## src/rtl/ili9341_sequencer_pkg.sv

```systemverilog
// Shared types and constants for the ILI9341 bring-up / frame sequencer.
package ili9341_sequencer_pkg;

  // Default timing for a 100 MHz system clock and a 240x320 panel
  localparam int DEF_RST_CYC   = 1000;
  localparam int DEF_POR_CYC   = 12_000_000;
  localparam int DEF_SLP_CYC   = 12_000_000;
  localparam int DEF_PIX_TOTAL = 76800;

  // Command-array selector understood by send_command
  localparam logic INI_COMM  = 1'b0;
  localparam logic LOOP_COMM = 1'b1;

  typedef enum logic [3:0] {
    ST_IDLE      = 4'd0,
    ST_HWRST     = 4'd1,
    ST_RST_WAIT  = 4'd2,
    ST_INIT      = 4'd3,
    ST_INIT_WAIT = 4'd4,
    ST_SLP_WAIT  = 4'd5,
    ST_LOOP_CMD  = 4'd6,
    ST_LOOP_WAIT = 4'd7,
    ST_PIXELS    = 4'd8,
    ST_FRAME_END = 4'd9
`ifdef FRAME_SYNC_EN
    ,
    ST_SYNC_WAIT = 4'd10
`endif
  } seq_state_t;

  // Largest of three cycle counts, used to size the shared delay counter
  function automatic int max3(input int a, input int b, input int c);
    int m;
    m = (a > b) ? a : b;
    return (m > c) ? m : c;
  endfunction

  // Counter width able to hold 0..n-1, never narrower than one bit
  function automatic int cnt_width(input int n);
    return (n > 1) ? $clog2(n) : 1;
  endfunction

endpackage

```

## src/rtl/ili9341_sequencer_if.sv

```systemverilog
// Handshake bundle between the sequencer and the command / pixel senders.
// master = sequencer side, slave = sender side.
interface ili9341_sequencer_if;
  logic o_send_comm_ena;    // 1-cycle start pulse to send_command
  logic o_command;          // INI_COMM / LOOP_COMM array select
  logic o_pix_ena;          // pixel sender enable (level)
  logic o_mux_sel;          // SPI path: 0 = command sender, 1 = pixel sender
  logic i_comm_array_sent;  // send_command finished its array
  logic i_pixel_sent;       // one pixel shifted out

  modport master (
    output o_send_comm_ena, o_command, o_pix_ena, o_mux_sel,
    input  i_comm_array_sent, i_pixel_sent
  );

  modport slave (
    input  o_send_comm_ena, o_command, o_pix_ena, o_mux_sel,
    output i_comm_array_sent, i_pixel_sent
  );
endinterface

```

## src/rtl/ili9341_sequencer_dly_cnt.sv

```systemverilog
// Shared down-counter for the sequencer's timed states. Loading value N-1
// on state entry makes done_o read high on the N-th cycle in that state.
module ili9341_sequencer_dly_cnt #(
  parameter int W = 8
) (
  input  logic         clk,
  input  logic         rst_n,
  input  logic         load_i,
  input  logic [W-1:0] value_i,
  output logic         done_o
);

  logic [W-1:0] cnt_q;
  logic [W-1:0] cnt_d;

  // Load has priority; otherwise count down and rest at zero
  always_comb begin
    cnt_d = cnt_q;
    if (load_i) begin
      cnt_d = value_i;
    end else if (cnt_q != '0) begin
      cnt_d = cnt_q - W'(1);
    end else begin
      cnt_d = cnt_q;
    end
  end

  // Counter register
  always_ff @(posedge clk or negedge rst_n) begin
    if (!rst_n) begin
      cnt_q <= '0;
    end else begin
      cnt_q <= cnt_d;
    end
  end

  assign done_o = (cnt_q == '0);

endmodule

```

## src/rtl/ili9341_sequencer.sv

```systemverilog
// ILI9341 top-level sequencer: panel hardware reset, power-on wait, init
// command array, sleep-out wait, then an endless frame loop of loop command
// array followed by PIX_TOTAL pixels. Owns the SPI path mux select.
// Optional feature macro: FRAME_SYNC_EN -- when defined, each frame after
// the first waits in SYNC_WAIT for an i_frame_sync pulse before restarting.
module ili9341_sequencer
  import ili9341_sequencer_pkg::*;
#(
  parameter int RST_CYC   = DEF_RST_CYC,
  parameter int POR_CYC   = DEF_POR_CYC,
  parameter int SLP_CYC   = DEF_SLP_CYC,
  parameter int PIX_TOTAL = DEF_PIX_TOTAL
) (
  input  logic                       clk,
  input  logic                       rst,
  input  logic                       i_start,
  input  logic                       i_stop,
  input  logic                       i_frame_sync,
  ili9341_sequencer_if.master        dp,
  output logic                       o_lcd_rst_n,
  output logic                       o_busy,
  output logic [7:0]                 o_frame_cnt
);

  localparam int DLY_W = $clog2(max3(RST_CYC, POR_CYC, SLP_CYC) + 1);
  localparam int PIX_W = cnt_width(PIX_TOTAL);

  localparam logic [DLY_W-1:0] RST_LD   = DLY_W'(RST_CYC - 1);
  localparam logic [DLY_W-1:0] POR_LD   = DLY_W'(POR_CYC - 1);
  localparam logic [DLY_W-1:0] SLP_LD   = DLY_W'(SLP_CYC - 1);
  localparam logic [PIX_W-1:0] PIX_LAST = PIX_W'(PIX_TOTAL - 1);

  seq_state_t       state_q, state_d;
  logic             stop_q, stop_d;
  logic [PIX_W-1:0] pix_cnt_q, pix_cnt_d;
  logic [7:0]       frame_cnt_q, frame_cnt_d;

  logic             lcd_rst_n_q, lcd_rst_n_d;
  logic             send_q, send_d;
  logic             cmd_q, cmd_d;
  logic             pix_q, pix_d;
  logic             busy_q, busy_d;

  logic             dly_load_s;
  logic [DLY_W-1:0] dly_value_s;
  logic             dly_done_s;

`ifndef FRAME_SYNC_EN
  // Frame sync has no consumer when the feature is compiled out
  logic unused_frame_sync_s;
  assign unused_frame_sync_s = i_frame_sync;
`endif

  ili9341_sequencer_dly_cnt #(
    .W (DLY_W)
  ) u_dly_cnt (
    .clk     (clk),
    .rst_n   (rst),
    .load_i  (dly_load_s),
    .value_i (dly_value_s),
    .done_o  (dly_done_s)
  );

  // Next-state logic: sequencing, delay loads and pixel/frame counting
  always_comb begin
    state_d     = state_q;
    dly_load_s  = 1'b0;
    dly_value_s = '0;
    pix_cnt_d   = pix_cnt_q;
    frame_cnt_d = frame_cnt_q;
    case (state_q)
      ST_IDLE: begin
        if (i_start) begin
          state_d     = ST_HWRST;
          dly_load_s  = 1'b1;
          dly_value_s = RST_LD;
        end else begin
          state_d = ST_IDLE;
        end
      end
      ST_HWRST: begin
        if (dly_done_s) begin
          state_d     = ST_RST_WAIT;
          dly_load_s  = 1'b1;
          dly_value_s = POR_LD;
        end else begin
          state_d = ST_HWRST;
        end
      end
      ST_RST_WAIT: begin
        if (dly_done_s) begin
          state_d = ST_INIT;
        end else begin
          state_d = ST_RST_WAIT;
        end
      end
      ST_INIT: begin
        state_d = ST_INIT_WAIT;
      end
      ST_INIT_WAIT: begin
        if (dp.i_comm_array_sent) begin
          state_d     = ST_SLP_WAIT;
          dly_load_s  = 1'b1;
          dly_value_s = SLP_LD;
        end else begin
          state_d = ST_INIT_WAIT;
        end
      end
      ST_SLP_WAIT: begin
        if (dly_done_s) begin
          state_d = ST_LOOP_CMD;
        end else begin
          state_d = ST_SLP_WAIT;
        end
      end
      ST_LOOP_CMD: begin
        state_d = ST_LOOP_WAIT;
      end
      ST_LOOP_WAIT: begin
        if (dp.i_comm_array_sent) begin
          state_d   = ST_PIXELS;
          pix_cnt_d = '0;
        end else begin
          state_d = ST_LOOP_WAIT;
        end
      end
      ST_PIXELS: begin
        if (dp.i_pixel_sent) begin
          if (pix_cnt_q == PIX_LAST) begin
            state_d     = ST_FRAME_END;
            frame_cnt_d = frame_cnt_q + 8'd1;
          end else begin
            pix_cnt_d = pix_cnt_q + PIX_W'(1);
          end
        end else begin
          state_d = ST_PIXELS;
        end
      end
      ST_FRAME_END: begin
        // A stop arriving in this very cycle is honoured as if latched
        if (stop_q || i_stop) begin
          state_d = ST_IDLE;
        end else begin
`ifdef FRAME_SYNC_EN
          state_d = ST_SYNC_WAIT;
`else
          state_d = ST_LOOP_CMD;
`endif
        end
      end
`ifdef FRAME_SYNC_EN
      ST_SYNC_WAIT: begin
        if (i_frame_sync) begin
          state_d = ST_LOOP_CMD;
        end else begin
          state_d = ST_SYNC_WAIT;
        end
      end
`endif
      default: begin
        state_d = ST_IDLE;
      end
    endcase
  end

  // Stop request latch: armed while busy, cleared whenever idle
  always_comb begin
    stop_d = stop_q;
    if (state_q == ST_IDLE) begin
      stop_d = 1'b0;
    end else begin
      stop_d = stop_q | i_stop;
    end
  end

  // Output next values, decoded from the state being entered so that the
  // registered outputs line up with the registered state
  always_comb begin
    lcd_rst_n_d = (state_d != ST_HWRST);
    send_d      = (state_d == ST_INIT) || (state_d == ST_LOOP_CMD);
    pix_d       = (state_d == ST_PIXELS);
    busy_d      = (state_d != ST_IDLE);
    cmd_d       = cmd_q;
    if (state_d == ST_LOOP_CMD) begin
      cmd_d = LOOP_COMM;
    end else if (state_d == ST_INIT) begin
      cmd_d = INI_COMM;
    end else begin
      cmd_d = cmd_q;
    end
  end

  // State, counters and registered outputs
  always_ff @(posedge clk or negedge rst) begin
    if (!rst) begin
      state_q     <= ST_IDLE;
      stop_q      <= 1'b0;
      pix_cnt_q   <= '0;
      frame_cnt_q <= 8'd0;
      lcd_rst_n_q <= 1'b0;
      send_q      <= 1'b0;
      cmd_q       <= INI_COMM;
      pix_q       <= 1'b0;
      busy_q      <= 1'b0;
    end else begin
      state_q     <= state_d;
      stop_q      <= stop_d;
      pix_cnt_q   <= pix_cnt_d;
      frame_cnt_q <= frame_cnt_d;
      lcd_rst_n_q <= lcd_rst_n_d;
      send_q      <= send_d;
      cmd_q       <= cmd_d;
      pix_q       <= pix_d;
      busy_q      <= busy_d;
    end
  end

  assign dp.o_send_comm_ena = send_q;
  assign dp.o_command       = cmd_q;
  assign dp.o_pix_ena       = pix_q;
  assign dp.o_mux_sel       = pix_q;
  assign o_lcd_rst_n        = lcd_rst_n_q;
  assign o_busy             = busy_q;
  assign o_frame_cnt        = frame_cnt_q;

endmodule

```

## src/flat_wrapper.sv

```systemverilog
// flat-port wrapper written by rule: the top's interface ports become plain ports
module ili9341_sequencer_flat import ili9341_sequencer_pkg::*;
#(
  parameter int RST_CYC   = DEF_RST_CYC,
  parameter int POR_CYC   = DEF_POR_CYC,
  parameter int SLP_CYC   = DEF_SLP_CYC,
  parameter int PIX_TOTAL = DEF_PIX_TOTAL
)
  (clk, rst, i_start, i_stop, i_frame_sync, o_lcd_rst_n, o_busy, o_frame_cnt, dp_o_send_comm_ena, dp_o_command, dp_o_pix_ena, dp_o_mux_sel, dp_i_comm_array_sent, dp_i_pixel_sent);
  ili9341_sequencer_if dp_i ();
  input  logic clk;
  input  logic rst;
  input  logic i_start;
  input  logic i_stop;
  input  logic i_frame_sync;
  output logic o_lcd_rst_n;
  output logic o_busy;
  output logic [7:0] o_frame_cnt;
  output wire logic [$bits(dp_i.o_send_comm_ena)-1:0] dp_o_send_comm_ena;
  output wire logic [$bits(dp_i.o_command)-1:0] dp_o_command;
  output wire logic [$bits(dp_i.o_pix_ena)-1:0] dp_o_pix_ena;
  output wire logic [$bits(dp_i.o_mux_sel)-1:0] dp_o_mux_sel;
  input wire logic [$bits(dp_i.i_comm_array_sent)-1:0] dp_i_comm_array_sent;
  input wire logic [$bits(dp_i.i_pixel_sent)-1:0] dp_i_pixel_sent;
  assign dp_o_send_comm_ena = dp_i.o_send_comm_ena;
  assign dp_o_command = dp_i.o_command;
  assign dp_o_pix_ena = dp_i.o_pix_ena;
  assign dp_o_mux_sel = dp_i.o_mux_sel;
  assign dp_i.i_comm_array_sent = dp_i_comm_array_sent;
  assign dp_i.i_pixel_sent = dp_i_pixel_sent;
  ili9341_sequencer #(.RST_CYC(RST_CYC), .POR_CYC(POR_CYC), .SLP_CYC(SLP_CYC), .PIX_TOTAL(PIX_TOTAL)) u_core (.clk(clk), .rst(rst), .i_start(i_start), .i_stop(i_stop), .i_frame_sync(i_frame_sync), .dp(dp_i), .o_lcd_rst_n(o_lcd_rst_n), .o_busy(o_busy), .o_frame_cnt(o_frame_cnt));
endmodule
```

## config.mk

```make
export PLATFORM = asap7
export DESIGN_NAME = ili9341_sequencer_flat
export DESIGN_NICKNAME = d
export VERILOG_FILES = /design/src/rtl/ili9341_sequencer_pkg.sv /design/src/rtl/ili9341_sequencer_if.sv /design/src/rtl/ili9341_sequencer_dly_cnt.sv /design/src/rtl/ili9341_sequencer.sv /design/src/flat_wrapper.sv
export SDC_FILE = /design/constraint.sdc
export NUM_CORES = 1
export LEC_CHECK = 0
export ABC_AREA = 1
export BUFFER_PORTS_ARGS = -buffer_cell BUFx2_ASAP7_75t_R
export CAP_MARGIN = 20
export CORE_ASPECT_RATIO = 1.25
export CORE_MARGIN = 1
export CORE_UTILIZATION = 41
export CORNER = TC
export DETAILED_ROUTE_END_ITERATION = 7
export PLACE_DENSITY = 0.56
export RECOVER_POWER = 25
export REMOVE_ABC_BUFFERS = 1
export SLEW_MARGIN = 20
export SYNTH_ARGS = -nofsm -noshare
export SYNTH_HDL_FRONTEND = slang
export SYNTH_SLANG_ARGS = --single-unit
```

## constraint.sdc

```tcl
# times in ps, capacitances in fF
create_clock -name clk -period 405 [get_ports clk]
set_input_delay 40.5 -clock clk [delete_from_list [all_inputs] [get_ports clk]]
set_output_delay 40.5 -clock clk [all_outputs]
set_load 0.5 [all_outputs]
```

# [Yosys cells after proc, flatten, opt, wreduce, memory -nomap -nowiden]
# Index checks and enable logic that the tools add are counted.
[word_totals] ramBits=0 memories=0 latchBits=0 in_bits=7 register_bits=59 romBits=0
[classes] n_reduce_logical=11 n_mul=0 n_bitwise=1 shift=0 order_cmp=0 mux=27 n_eq_ne=17 div=0 add_sub_neg=3
[ops] op="two-way mux 24 bit" count=4
[ops] op="case mux 24 bit (3 select lines)" count=1
[ops] op="two-way mux 17 bit" count=3
[ops] op="case mux 4 bit (10 select lines)" count=1
[ops] op="case mux 17 bit (2 select lines)" count=1
[ops] op="zero test 24 bit" count=1
[ops] op="nonzero test 24 bit" count=1
[ops] op="subtractor 24 x 1 -> 24 bit, second input constant" count=1
[ops] op="== test 4 x 3 -> 1 bit, second input constant" count=5
[ops] op="adder 17 x 1 -> 17 bit, second input constant" count=1
[ops] op="== test 17 bit, second input constant" count=1
[ops] op="== test 4 x 2 -> 1 bit, second input constant" count=3
[ops] op="== test 4 bit, second input constant" count=3
[ops] op="two-way mux 4 bit" count=3
[ops] op="two-way mux 10 bit" count=1
[ops] op="two-way mux 1 bit" count=9
[ops] op="adder 8 x 1 -> 8 bit, second input constant" count=1
[ops] op="inequality test 2 bit, second input constant" count=3
[ops] op="nonzero test 2 bit" count=3
[ops] op="== test 4 x 1 -> 1 bit, second input constant" count=1
[ops] op="zero test 4 bit" count=1
[ops] op="two-way mux 2 bit" count=2
[ops] op="inequality test 4 x 1 -> 1 bit, second input constant" count=1
[ops] op="AND reduction 4 bit" count=1
[ops] op="6 further kinds" count=7

# [Depth between registers and ports, before layout]
[depth] ltp_word=7 mapped_depth=10 mapped_depth_nobuf=10

# [Cells and area by module]
# From an unflattened synthesis, not the netlist that was laid out.
[unflattened] hier_cells=479 hier_area_um2=63.219
[by_module_without_submodules] module="ili9341_sequencer" cells_each=263 area_per_inst_um2=35.429 seq_area_each_um2=13.268 n_inst=1
[by_module_without_submodules] module="ili9341_sequencer_dly_cnt" cells_each=216 area_per_inst_um2=27.789 seq_area_each_um2=9.098 n_inst=1

# [Worst setup path after synthesis]
# No wires, ideal clock.
[synth_path] path_type="reg-to-reg" from="reg u_core.u_dly_cnt.cnt_q[0]" to="reg u_core.u_dly_cnt.cnt_q[15]" stages_incl_launch_ff=10 n_path_buf=1 setup_ps=19.8 slack_ps=93.6 synth_period_minus_slack_ps=311.4 arrival_ps=291.6 path_cell_list="DFFASRHQNx1 NAND2x2 NOR2x1 NAND2x2 NOR2x2 NAND3x2 OA21x2 BUFx6f NAND2x1 NOR2x2"
[synth_between] elab_chain_len=4
[synth_rtl] item="from (decl)" line="ili9341_sequencer_dly_cnt.sv:13" text="logic [W-1:0] cnt_q;"
[synth_rtl] item="from (signal assigned)" line="ili9341_sequencer_dly_cnt.sv:33" text="cnt_q <= cnt_d;"
[synth_rtl] item="parallel branches: the longest is 4 deep, another holds subtractor 24 x 1 -> 24 bit"
# Parallel ways; which one is timed is not known. The select of a mux whose other input is x is not followed.
# A chain may end at the register's enable or synchronous reset.

# [Worst setup path in the final report]
[layout_path] from="reg u_core.pix_cnt_q[3]" to="reg u_core.pix_cnt_q[15]"
[layout_between] elab_chain_len=4
[layout_rtl] item="from (decl)" line="ili9341_sequencer.sv:35" text="logic [PIX_W-1:0] pix_cnt_q, pix_cnt_d;"
[layout_rtl] item="from (signal assigned)" line="ili9341_sequencer.sv:208" text="pix_cnt_q <= pix_cnt_d;"
[layout_rtl] item="adder 17 x 1 -> 17 bit" line="ili9341_sequencer.sv:133" text="pix_cnt_d = pix_cnt_q + PIX_W'(1);"
[layout_rtl] item="two-way mux 17 bit" line="ili9341_sequencer.sv:129" text="if (pix_cnt_q == PIX_LAST) begin"
[layout_rtl] item="two-way mux 17 bit" line="ili9341_sequencer.sv:128" text="if (dp.i_pixel_sent) begin"
[layout_rtl] item="case mux 17 bit (2 select lines)" line="ili9341_sequencer.sv:71" text="case (state_q)"
# Parallel ways exist; a longest one is shown, timed or not. The select of a mux whose other input is x is not followed.

==> run metrics <==
P_sw=99.2 µW; Longest Clk Path Bufs=2; post-CTS sizing=0; Post-layout nets=491; global-route wire length before repair=1.51 mm; CTS Hold Bufs=0; Worst VDD drop=1820 µV; FFs w/ async S/R, synth=1.00; multi-input logic area=30.4 µm²; Syn Std Cell Area=56.3 µm²; vias in the first global route=3291; Slew headroom=0.364; flop2flop setup slack=58 ps; DR DRC count=0; Site Rows=48; post-synthesis compound-gate area fraction=0.167; DR pass1 iterations=2; Via Count=3450; synthesis-to-finish area growth=13.7%; clk root buf=BUFx4; syn avg cell area=0.140 µm²; largest family of logic cells by synthesized area=simple AND/OR/NAND/NOR gates; Clk network pwr share=0.393; final wirelength=896 µm; Critical-path top delay cell=DFFASRHQNx1; crit path capture type=register; post-CTS setup buffers=0; I/O Buffers=19; dpl ws=57.0 ps; Post-DP Area=62.4 µm²; outcome=finished, final reports clean; register area share after synthesis=0.397; CP Launch Type=register; Seq cells post-synth=59; CTS Sinks=59; top_reg_cell synth=DFFASRHQNx1; Worst-Skew Late Latency=62 ps; GRT Overall Usage=0.0632; Crit path arrival time=402 ps; pin count of the biggest net entering global routing=45; final period demand of the worst path=347 ps; combinational power share=0.158; Crit path largest cell delay=87 ps; GR Overflow Total=0; FF/Latch Area=22.4 µm²; Final ANT Viol Nets=0; fin worst setup slack=57.8 ps; data required time of the worst path=460 ps; TritonCTS buffer count=9; # diodes=0; final setup fails=0; Tcrit/Tclk final=0.857; Max-Cap Viols=0; die area=188 µm²; FMAX=2880 MHz; I/O Pins=21; leakage=0.0516 µW; crit path kind=register to register; 1st-iter DRT viols=77; setup TNS=0 ps; CP Cell Sequence=NOR2x2 > NAND2x2 > NOR3x1 > AO21x2 > NAND2x2 > INVx4 > NAND2x1 > OAI21x1; simple-gate portion of the synthesized area=0.316; Worst-Margin Slew=204 ps; Synth warnings=1; Fin Hold WS=11.4 ps; Layout fillers=738; die height=15.1 µm; H-tree levels=3; Mapped Cells=402; CTS tree=done; Reg power frac=0.449; routability cong.=0.514; Pint=232 µW; Die X=12.5 µm; most frequent cells in the layout=DFFASRHQNx1, TIEHIx1, NOR2x1; CORE AREA=135 µm²; Switching Fraction=0.299; synth unique cells=31; hold crit path type=primary input to async pin; pwr dens=5180 nW/µm²; fin. max-slew vios=0; Clock transition at path regs=21 ps; clk_skew=4.06 ps; RSZ-0062 raised after global routing=no; initial core utilization=0.417; Final Cell Area=64.0 µm²; Via-to-Cell Ratio=5.91; Fin. Hold Viols=0; post-synthesis adder-cell area fraction=0; worst-path fanout max=19; area share of xor/xnor cells in the synthesized design=0.0570; Most common cell on crit path=NAND2x2; layout cell share with drive strength beyond 1=0.219; routed length per instance=1.53 µm; Post-DP HPWL=667 µm
[power groups by stage]
stage	Sequential (µW)	Combinational, µW	Clock, µW
6_report	149	52.5	130
5_1_grt	149	56.2	139
4_1_cts	149	53.0	133
3_5_place_dp	153	52.7	0
3_3_place_gp	152	52.6	0
2_1_floorplan	152	45.0	0
[metrics by stage]
stage	power, µW	std cells	util
floorplan	197	450	-
global placement	205	569	0.462
detailed placement	205	569	0.462
CTS	335	584	0.474
global route	345	584	0.474
finish	332	584	0.474
[kinds of logic after synthesis]
logic type,after synthesis
DFF,59
and+or+nand+nor,170
xor gates and xnor gates,20
AOI/OAI and AO/OA,87
other,1
buffers and inverters,65
[synthesized netlist by cell type (7+ instances only)]
cell type / instances / area [µm²]
NOR3x1: 7 / 1.12
NOR2x2: 10 / 1.46
NAND3x1: 12 / 1.92
DFFASRHQNx1: 59 / 22.4
OAI21x1: 31 / 3.62
NAND2x2: 7 / 1.02
AND2x2: 9 / 0.787
INVx1: 51 / 2.23
XOR2x2: 15 / 2.41
AO21x1: 19 / 1.66
NOR2x1: 53 / 4.64
AOI21x1: 25 / 2.92
NAND2x1: 47 / 4.11
AND3x1: 10 / 0.875
[final cells by class]
class / count / area share
Clock buffer: 14 / 0.0241
Clock inverter: 1 / 0.00114
Inverter: 55 / 0.0394
Multi-Input combinational cell: 277 / 0.475
Sequential cell: 59 / 0.349
Tap cell: 96 / 0.0437
Tie cell: 59 / 0.0403
Timing Repair Buffer: 23 / 0.0271
[final timing paths]
path                       cells after the start           startpoint                          to
setup / recovery                               8  u_core.pix_cnt_q[3]        u_core.pix_cnt_q[15]
max in group asynchronous                      2                  rst         u_core.pix_cnt_q[2]
min in group clk                               4               i_stop               u_core.stop_q
hold reg to reg                                1  u_core.pix_cnt_q[5]         u_core.pix_cnt_q[5]
setup reg to reg                               8  u_core.pix_cnt_q[3]        u_core.pix_cnt_q[15]
hold / removal                                 1                  rst  u_core.u_dly_cnt.cnt_q[21]
[critical path, delay by kind of cell (launching register included)]
kind / cells / cell delay (ps)
and+or+nand+nor: 5 / 154
DFF: 1 / 87
AOI/OAI and AO/OA: 2 / 60
buffers and inverters: 1 / 32
[layer usage]
layer  global-route usage  up-vias  routed length [µm]
M1                      -     1375                   -
M2                  0.138     1960                 345
M3                  0.130       85                 488
M4                 0.0123       30                  32
M5                 0.0282        0                  29
M6                      0        0                   0
M7                      0        -                   0
[state kept, by name, indices dropped and copies added (netlist names), 4 cells and up]
register,flops
u_core.o_frame_cnt,8
u_core.pix_cnt_q,17
u_core.state_q,4
u_core.u_dly_cnt.cnt_q,24
(Power assumes the default switching activity.)
